File: config.mk
export PLATFORM = asap7
export DESIGN_NAME = mul_23_recon_flat
export DESIGN_NICKNAME = d
export VERILOG_FILES = /design/src/rtl/mul_23_recon_if.sv /design/src/rtl/mul_23_recon.sv /design/src/flat_wrapper.sv
export SDC_FILE = /design/constraint.sdc
export NUM_CORES = 1
export LEC_CHECK = 0
export BUFFER_PORTS_ARGS = -buffer_cell BUFx2_ASAP7_75t_R
export CAP_MARGIN = 30
export CORE_MARGIN = 3
export CORE_UTILIZATION = 40
export CORNER = BC
export CTS_BUF_LIST = BUFx4_ASAP7_75t_R
export DETAILED_ROUTE_END_ITERATION = 10
export PLACE_DENSITY_LB_ADDON = 0.12
export SETUP_SLACK_MARGIN = 10.0
export SYNTH_ARGS = -nofsm -noshare
export SYNTH_HDL_FRONTEND = slang
export SYNTH_SLANG_ARGS = --single-unit
File: constraint.sdc
# times in ps, capacitances in fF
create_clock -name clk -period 390 [get_ports clk]
set_input_delay 58.5 -clock clk [delete_from_list [all_inputs] [get_ports clk]]
set_output_delay 58.5 -clock clk [all_outputs]
set_load 3 [all_outputs]
File: src/rtl/mul_23_recon_if.sv
// Operand/result handshake bundle for the divide-by-23 reconstruction block.
// master drives operands and out_ready; slave is the reconstruction pipeline.
interface mul_23_recon_if;
  logic [27:0] IN_Q;
  logic [4:0]  IN_R;
  logic        in_valid;
  logic        in_ready;
  logic [31:0] X_out;
  logic        ovf_out;
  logic        rerr_out;
  logic        out_valid;
  logic        out_ready;

  modport master (
    output IN_Q, IN_R, in_valid, out_ready,
    input  in_ready, X_out, ovf_out, rerr_out, out_valid
  );

  modport slave (
    input  IN_Q, IN_R, in_valid, out_ready,
    output in_ready, X_out, ovf_out, rerr_out, out_valid
  );
endinterface

File: src/rtl/mul_23_recon.sv
// 3-stage valid/ready pipeline computing X = Q*23 + R (inverse of the /23 divider).
// Define MUL23_REM_CHECK_EN to flag remainders >= 23 on rerr_out.
module mul_23_recon (
  input logic           clk,
  input logic           rst_n,
  mul_23_recon_if.slave bus
);
  logic        v1, v2, v3;
  logic        en1, en2, en3;
  logic [27:0] q1;
  logic [4:0]  r1;
  logic [32:0] a2;
  logic [30:0] b2;
  logic [32:0] s3;

  assign en3 = ~v3 | bus.out_ready;
  assign en2 = ~v2 | en3;
  assign en1 = ~v1 | en2;

  assign bus.in_ready  = en1;
  assign bus.out_valid = v3;
  // s3 holds the exact sum; bit 32 is the carry past 32 bits
  assign bus.X_out     = s3[31:0];
  assign bus.ovf_out   = s3[32];

  always_ff @(posedge clk) begin
    if (!rst_n) begin
      v1 <= 1'b0;
      v2 <= 1'b0;
      v3 <= 1'b0;
      q1 <= '0;
      r1 <= '0;
      a2 <= '0;
      b2 <= '0;
      s3 <= '0;
    end else begin
      if (en1) begin
        v1 <= bus.in_valid;
        q1 <= bus.IN_Q;
        r1 <= bus.IN_R;
      end
      if (en2) begin
        v2 <= v1;
        a2 <= ({5'b0, q1} << 4) + ({5'b0, q1} << 2);
        b2 <= ({3'b0, q1} << 1) + {3'b0, q1}
              + {26'b0, r1};
      end
      if (en3) begin
        v3 <= v2;
        s3 <= a2 + {2'b0, b2};
      end
    end
  end

`ifdef MUL23_REM_CHECK_EN
  logic rb1, rb2, rb3;

  always_ff @(posedge clk) begin
    if (!rst_n) begin
      rb1 <= 1'b0;
      rb2 <= 1'b0;
      rb3 <= 1'b0;
    end else begin
      if (en1) rb1 <= (bus.IN_R >= 5'd23);
      if (en2) rb2 <= rb1;
      if (en3) rb3 <= rb2;
    end
  end

  assign bus.rerr_out = rb3;
`else
  assign bus.rerr_out = 1'b0;
`endif
endmodule

File: src/flat_wrapper.sv
// flat-port wrapper written by rule: the top's interface ports become plain ports
module mul_23_recon_flat 
  (clk, rst_n, bus_IN_Q, bus_IN_R, bus_in_valid, bus_out_ready, bus_in_ready, bus_X_out, bus_ovf_out, bus_rerr_out, bus_out_valid);
  mul_23_recon_if bus_i ();
  input logic clk;
  input logic rst_n;
  input wire logic [$bits(bus_i.IN_Q)-1:0] bus_IN_Q;
  input wire logic [$bits(bus_i.IN_R)-1:0] bus_IN_R;
  input wire logic [$bits(bus_i.in_valid)-1:0] bus_in_valid;
  input wire logic [$bits(bus_i.out_ready)-1:0] bus_out_ready;
  output wire logic [$bits(bus_i.in_ready)-1:0] bus_in_ready;
  output wire logic [$bits(bus_i.X_out)-1:0] bus_X_out;
  output wire logic [$bits(bus_i.ovf_out)-1:0] bus_ovf_out;
  output wire logic [$bits(bus_i.rerr_out)-1:0] bus_rerr_out;
  output wire logic [$bits(bus_i.out_valid)-1:0] bus_out_valid;
  assign bus_i.IN_Q = bus_IN_Q;
  assign bus_i.IN_R = bus_IN_R;
  assign bus_i.in_valid = bus_in_valid;
  assign bus_i.out_ready = bus_out_ready;
  assign bus_in_ready = bus_i.in_ready;
  assign bus_X_out = bus_i.X_out;
  assign bus_ovf_out = bus_i.ovf_out;
  assign bus_rerr_out = bus_i.rerr_out;
  assign bus_out_valid = bus_i.out_valid;
  mul_23_recon u_core (.clk(clk), .rst_n(rst_n), .bus(bus_i));
endmodule
==> run summary, run 1 <==
Worst slew margin: 59.1%
Final setup violation count: 0
Gr usage total: 6.36%
Adder-Cell Fraction of Synth Area: 2.90%
Post-synth top flop: DFFHQNx1
Syn_nets: 1488
DRT iter0 DRCs: 231
Worst r2r src: u_core.q1[5]
Fin. Hold Viols: 0
WHS Path Cells: 2
GRT overflow: 0
DRT Wirelength: 3.96 mm
CP Max Fanout: 10
RSZ-0062 raised after global routing: no
I/O pins: 73
Clk slew on worst S/H paths: 21 ps
FF+latch count, synth: 130
Post-Syn Area: 176 um2
Critical path origin: u_core.q1[5]
Sequential share of power: 39.0%
CP Data Arrival Time: 420 ps
CP Buf/Inv Count: 1
Largest net degree at the start of global routing: 96
CTS root buffer: BUFx4
Main combinational cell family by area after synthesis: compound AO/OA/AOI/OAI gates
Vias per cell: 7.74
Worst slew pin tran: 131 ps
Post-layout minimum cycle time: 362 ps
Int Power: 1.03 mW
Max Cap Viol: 0
Share of cells above drive strength 1: 47.0%
CP Launch Type: flop
WHS: 16.3 ps
Detailed placement HPWL: 3.08 mm
Crit. End Element: flop
FP Rows: 76
First-pass GRT wire length: 6.06 mm
GPL Wtd Cong: 0.578
Hold Path Origin: bus_in_valid
Req. time, crit path: 447 ps
Final Max Tran Viols: 0
DRT antenna net count: 0
# fillers: 2272
Ys async rst share: 0%
Final period util: 92.9%
Crit-path cells: BUFx3 > OR4x1 > AND2x2 > NAND3x1 > AO21x1 > XNOR2x2 > AND4x2 > AND2x4 > AND3x1 > AOI211x1 > OR3x2
Compound-cell area share of the yosys netlist: 27.1%
Clock power share: 23.5%
Area delta synth->final: 5.55%
Xor/xnor share of the synthesized area: 13.9%
Top achievable clock speed: 2.76 GHz
Synth warn: 1
Vias in the first global route: 11200
Clk_skew: 4.77 ps
Commonest non-fill, non-tap cell in the layout: DFFHQNx1
Sequential-to-total area share from yosys stat: 21.6%
Max stage delay on crit path: 56 ps
Cells after Synth: 1446
R2R cell count: 11
Syn avg cell area: 0.121 um2
Total Nets Final: 1522
Post-route cell area: 185 um2
Leakage: 129 nW
PortBufs: 71
Combinational share of power: 37.5%
Highest-count cells in the layout ignoring fill and taps: DFFHQNx1 (130), NAND2x1 (115), OA211x2 (105), INVx1 (103), AO21x1 (97)
Post-CTS setup buffers: 0
Core area: 429 um2
Die W: 26.9 um
Hold WC Path Type: primary input to flop
DRC: 0
Status: finished, final reports clean
TNS Setup: 0 ps
WP depth: 11
First-pass DRT Iterations: 4
Dpl cell area: 181 um2
CTS buffer count: 17
DR WL/cell: 2.41 um
Switch Pwr: 0.577 mW
PostCTS Resize Cnt: 0
Clk sinks: 130
Post-CTS Hold Buffers: 0
Simple-Gate Fraction of Synth Area: 26.5%
Die height: 26.9 um
Worst IR Drop VDD: 3.46 mV
CTS Buffer Depth: 2
CTS tree: built
H-Tree Depth: 4
Die footprint: 726 um2
Crit path max-delay family: simple AND/OR/NAND/NOR gates
Critical path's slowest cell: DFFHQNx1
Kind of critical path: flop to flop
Switching Fraction: 35.9%
Initial core utilization: 40.9%
Cell variety after synth: 53
# diodes: 0
Routed via count: 12700
Worst-Skew Late Latency: 59 ps
Power Density: 8670 mW/mm2
## sequential cells by signal, indices dropped and copies added, names as in the netlist
signal / cells
u_core.b2: 30
u_core.v2: 1
u_core.q1: 28
u_core.s3: 33
u_core.a2: 31
u_core.v1: 1
u_core.bus.out_valid: 1
u_core.r1: 5
## final timing paths
path | endpoint | slack, ps
min reg2reg | u_core.bus.out_valid | 41
max | u_core.b2[23] | 28
min | u_core.v1 | 16
max reg2reg | u_core.b2[23] | 28
## power by group through the flow
stage,clock network (mW),registers (mW),logic (mW)
2_1_floorplan,0,0.627,0.545
3_3_place_gp,0,0.646,0.602
3_5_place_dp,0,0.646,0.604
4_1_cts,0.384,0.628,0.605
5_1_grt,0.401,0.632,0.628
6_report,0.377,0.627,0.602
## final cells by class
cell class              count  area, um2  area share (%)
clock buffers              17       1.74           0.936
inverters                 104       4.59            2.48
flip-flops and latches    130       37.9            20.5
multi-input cells        1097        124            66.8
well taps                 152       4.43            2.39
repair buffers            129       10.7            5.78
tie cells                   1     0.0437          0.0236
clock inverters            15       2.16            1.16
## cells by family after synthesis
group	Yosys count
AND/OR/NAND/NOR	499
AO/OA/AOI/OAI	410
buffers and inverters	218
XOR/XNOR	152
flip-flops	130
adder cells (fa/ha/maj)	36
other	1
## worst reg2reg max path: stages (launching register included)
cell      delay [ps]
DFFHQNx1          56
BUFx3             29
OR4x1             34
AND2x2            23
NAND3x1           20
AO21x1            21
XNOR2x2           23
AND4x2            36
AND2x4            22
AND3x1            43
AOI211x1          26
OR3x2             27
## through the flow
stage | util [%] | total power, mW | setup WS (ps) | std cells
floorplan | - | 1.17 | 31.0 | 1446
global placement | 42.3 | 1.25 | 31.5 | 1613
detailed placement | 42.3 | 1.25 | 28.2 | 1613
CTS | 43.2 | 1.62 | 30.4 | 1645
global route | 43.2 | 1.66 | 19.6 | 1645
finish | 43.2 | 1.61 | 27.6 | 1645
## synthesized netlist by cell type, types with 14 or more instances
library cell	instances	area, um2
OAI21x1	14	1.63
AND3x1	45	3.94
XNOR2x2	83	13.3
MAJx2	31	4.07
AO32x1	16	1.87
OA22x2	19	2.77
AO21x1	97	8.49
OA21x2	76	7.76
BUFx2	88	6.42
NAND3x1	14	2.25
NOR2x1	59	5.16
OR2x2	46	4.02
DFFHQNx1	130	37.9
OA211x2	105	12.2
INVx1	103	4.51
AND2x2	78	6.82
AOI21x1	24	2.80
XOR2x2	68	10.9
OR4x1	22	2.25
NAND2x1	115	10.1
AND4x1	27	2.76
OR3x1	68	5.95
## metal layers
layer	up-vias	wire, um	GRT usage, %
M1	5149	-	-
M2	7066	1900	16.3
M3	458	1730	11.3
M4	61	250	2.15
M5	2	71	1.20
M6	0	11	0
M7	-	0	0
Note: power is estimated with default switching activity, not from simulation.
==> run 2: changes to the inputs <==
Settings changed: CORE_UTILIZATION 40 to 30, SLEW_MARGIN set to 20.
Clock period 390 ps to 465 ps, I/O delays scaled along.
==> run summary, run 2 (synthesized netlist as in run 1, its figures left out) <==
Status: finished, final reports clean
Clk_skew: 5.39 ps
Routed via count: 12700
Total Nets Final: 1493
Max reg flops: 33
DRT iter0 DRCs: 317
DRC: 0
PortBufs: 71
Crit. End Element: flop
Post-CTS setup buffers: 0
CP Max Fanout: 12
Highest-count cells in the layout ignoring fill and taps: DFFHQNx1 (130), NAND2x1 (115), OA211x2 (105), INVx1 (103), AO21x1 (97)
Vias in the first global route: 11000
Die footprint: 911 um2
# diodes: 0
Crit-path most repeated cell: AOI211x1
TNS Setup: 0 ps
Die W: 30.2 um
Initial core utilization: 30.6%
First-pass DRT Iterations: 4
Area delta synth->final: 4.24%
Power Density: 7370 mW/mm2
GPL Wtd Cong: 0.551
Share of cells above drive strength 1: 45.9%
Max Cap Viol: 0
Crit-path cells: XOR2x2 > FAx1 > AND2x2 > OR3x1 > AO32x1 > AOI211x1 > AND4x2 > AND2x4 > AND3x1 > AOI211x1 > OR3x2
DRT Wirelength: 4.31 mm
Gr usage total: 5.65%
# fillers: 2792
Vias per cell: 7.78
Crit path max-delay family: simple AND/OR/NAND/NOR gates
M2 WL: 2.13 mm
CP Launch Type: flop
First-pass GRT wire length: 6.45 mm
Worst IR Drop VDD: 1.63 mV
Clk sinks: 130
Hold WC Path Type: primary input to flop
Routed wl M4: 268 um
H-Tree Depth: 4
Req. time, crit path: 526 ps
Post-CTS Hold Buffers: 0
Worst slew pin tran: 169 ps
CTS buffer count: 17
Kind of critical path: flop to flop
Max stage delay on crit path: 71 ps
Commonest non-fill, non-tap cell in the layout: DFFHQNx1
Die height: 30.2 um
Leakage: 126 nW
CP Buf/Inv Count: 0
Detailed placement HPWL: 3.25 mm
GRT overflow: 0
FP Rows: 88
Worst-Skew Late Latency: 63 ps
CTS Buffer Depth: 2
I/O pins: 73
Biggest regs: u_core.s3: 33 flops, u_core.a2: 31 flops, u_core.b2: 30 flops
Largest net degree at the start of global routing: 81
Final Max Tran Viols: 0
WHS: 24.5 ps
Final period util: 84.3%
M3 WL: 1.84 mm
RSZ-0062 raised after global routing: no
DR WL/cell: 2.63 um
PostCTS Resize Cnt: 0
Critical path's slowest cell: DFFHQNx1
CP Data Arrival Time: 453 ps
CTS tree: built
Top reg by flops: u_core.s3
Core area: 574 um2
Post-layout minimum cycle time: 392 ps
DRT antenna net count: 0
Final setup violation count: 0
Worst slew margin: 47.1%
Top achievable clock speed: 2.55 GHz
Fin. Hold Viols: 0
CTS root buffer: BUFx4
Clk slew on worst S/H paths: 22 ps
==> run 2: cell types whose count changed in the layout (fill, tap and decap cells not counted), sizes merged <==
cell / delta
CKINVDC: -1
BUF: -29
==> run 2: cell type report <==
class / count / area (um2) / share of cell area [%]
Tie cell: 1 / 0.0437 / 0.0239
Tap cell: 176 / 5.13 / 2.80
Multi-Input combinational cell: 1097 / 124 / 67.6
Clock inverter: 14 / 1.94 / 1.06
Timing Repair Buffer: 100 / 7.95 / 4.34
Clock buffer: 17 / 1.74 / 0.948
Inverter: 104 / 4.59 / 2.51
Sequential cell: 130 / 37.9 / 20.7
==> run 2: metal layers <==
layer | part of all wire, % | global-route usage [%]
M2 | 50 | 14.8
M3 | 43 | 9.72
M4 | 6.2 | 1.92
M5 | 1.6 | 1.12
M6 | 0 | 0
M7 | 0 | 0
==> run 2: worst reg2reg max path: stages, from the launching register on <==
cell      delay [ps]
DFFHQNx1          71
XOR2x2            42
FAx1              19
AND2x2            21
OR3x1             22
AO32x1            24
AOI211x1          31
AND4x2            46
AND2x4            22
AND3x1            42
AOI211x1          26
OR3x2             27
==> run 2: final timing paths <==
check | from | to | slack [ps] | cells past startpoint
worst min-delay path | bus_IN_Q[9] | u_core.q1[9] | 24 | 2
worst min register to register | u_core.v2 | u_core.bus.out_valid | 41 | 1
worst max register to register | u_core.q1[0] | u_core.b2[23] | 73 | 11
worst max-delay path | u_core.q1[0] | u_core.b2[23] | 73 | 11
==> run 2: power by group <==
| part | internal [mW] | switching, mW |
|---|---|---|
| clock network | 0.113 | 0.209 |
| registers | 0.473 | 0.0601 |
| logic | 0.273 | 0.221 |
| total | 0.859 | 0.490 |
==> run 2: stage by stage <==
step / setup WS (ps) / util (%) / total power, mW / cell area, um2 / cells
after floorplan: 106 / - / 0.983 / 176 / 1446
after global placement: 73.9 / 31.3 / 1.05 / 179 / 1608
after detailed placement: 72.2 / 31.3 / 1.05 / 179 / 1608
after CTS: 73.9 / 31.9 / 1.36 / 183 / 1639
after global routing: 61.9 / 31.9 / 1.40 / 183 / 1639
final: 73.2 / 31.9 / 1.35 / 183 / 1639
==> run 3: changes to the inputs <==
Clock period 465 ps to 410 ps, I/O delays scaled along.
==> run summary, run 3 (synthesized netlist as in run 1, its figures left out) <==
CTS tree: built
CTS buffer count: 17
FP Rows: 88
Crit-path most repeated cell: AO21x1
Worst slew pin tran: 179 ps
Top achievable clock speed: 2.71 GHz
Post-route cell area: 184 um2
First-pass GRT wire length: 6.40 mm
Routed via count: 12800
Share of cells above drive strength 1: 46.5%
Critical path origin: u_core.q1[5]
R2r endpoint: u_core.b2[23]
R2R cell count: 11
Biggest regs: u_core.s3: 33 flops, u_core.a2: 31 flops, u_core.b2: 30 flops
Worst r2r src: u_core.q1[5]
Total Nets Final: 1509
Worst-Skew Late Latency: 62 ps
PostCTS Resize Cnt: 0
Leakage: 128 nW
Crit path max-delay family: simple AND/OR/NAND/NOR gates
# fillers: 2792
Die footprint: 911 um2
Critical path's slowest cell: DFFHQNx1
Commonest non-fill, non-tap cell in the layout: DFFHQNx1
CTS Buffer Depth: 2
Vias per cell: 7.71
Hold WC Path Type: primary input to flop
WHS: 17.0 ps
Die W: 30.2 um
CP Max Fanout: 13
Crit-path cells: BUFx6f > AO21x1 > AND2x2 > AO21x1 > OR3x1 > NAND3x1 > AND3x2 > OA211x2 > AND3x1 > AOI211x1 > OR3x2
TNS Setup: 0 ps
DRC: 0
Power Density: 8190 mW/mm2
R2R setup slack: 41 ps
Initial core utilization: 30.6%
Clk slew on worst S/H paths: 21 ps
Area delta synth->final: 4.88%
Kind of critical path: flop to flop
Clk sinks: 130
Final period util: 90.1%
Worst slew margin: 44.2%
Post-CTS setup buffers: 0
Clk_skew: 4.78 ps
Vias in the first global route: 11300
Largest net degree at the start of global routing: 62
DR WL/cell: 2.58 um
Multi-input logic area: 124 um2
Inst Count DP: 1624
Detailed placement HPWL: 3.34 mm
Max reg flops: 33
Post-CTS Hold Buffers: 0
Die height: 30.2 um
DRT antenna net count: 0
Gr usage total: 5.58%
Post-layout minimum cycle time: 369 ps
CP Buf/Inv Count: 1
I/O pins: 73
Crit. End Element: flop
H-Tree Depth: 4
PortBufs: 71
DRT iter0 DRCs: 261
Worst IR Drop VDD: 2.31 mV
CTS root buffer: BUFx4
Final setup violation count: 0
Total power: 1.51 mW
FF/Latch Area: 37.9 um2
Core area: 574 um2
Highest-count cells in the layout ignoring fill and taps: DFFHQNx1 (130), NAND2x1 (115), OA211x2 (105), INVx1 (103), AO21x1 (97)
Max Cap Viol: 0
Max stage delay on crit path: 62 ps
Top reg by flops: u_core.s3
Non-filler cells, final: 1655
Final Max Tran Viols: 0
# diodes: 0
Req. time, crit path: 469 ps
CP Data Arrival Time: 429 ps
RSZ-0062 raised after global routing: no
Dpl cell area: 181 um2
First-pass DRT Iterations: 5
Fin. Hold Viols: 0
CP Launch Type: flop
GRT overflow: 0
DRT Wirelength: 4.28 mm
WP depth: 11
GPL Wtd Cong: 0.545
CP endpoint: u_core.b2[23]
Status: finished, final reports clean
## run 3: cell count changes in the layout (fill, tap and decap cells not counted), sizes merged
cell,change
CKINVDC,-1
INV,+1
BUF,+16
## run 3: cell type report
type                            instances  area share [%]
Tap cell                              176            2.79
Sequential cell                       130            20.6
Timing Repair Buffer                  116            5.14
Multi-Input combinational cell       1097            67.2
Inverter                              104            2.49
Tie cell                                1          0.0238
Clock buffer                           17           0.942
Clock inverter                         14           0.832
## run 3: through the flow
| step | setup slack, ps | utilization [%] |
|---|---|---|
| 2_1_floorplan | 51.0 | - |
| 3_3_place_gp | 38.8 | 31.5 |
| 3_5_place_dp | 38.6 | 31.5 |
| 4_1_cts | 40.2 | 32.1 |
| 5_1_grt | 28.2 | 32.1 |
| 6_report | 40.8 | 32.1 |
## run 3: report_power, final
part / switching (mW) / internal (mW)
clock: 0.216 / 0.123
combinational: 0.260 / 0.311
sequential: 0.0595 / 0.537
total: 0.536 / 0.971
## run 3: how the worst min path moves through the flow
stage,end,cells after the start,start,slack (ps)
after CTS,u_core.q1[25],2,bus_IN_Q[25],10
after floorplan,u_core.bus.out_valid,1,u_core.v2,38
after global placement,u_core.bus.out_valid,1,u_core.v2,43
after detailed placement,u_core.bus.out_valid,1,u_core.v2,44
final,u_core.q1[26],2,bus_IN_Q[26],17
after global routing,u_core.q1[25],2,bus_IN_Q[25],9
## run 3: layer usage
layer	GRT usage [%]	vias to the layer above	routed length, um
M1	-	5122	-
M2	14.6	7188	2100
M3	9.60	396	1830
M4	1.81	62	264
M5	1.25	0	79
M6	0	0	0
M7	0	-	0
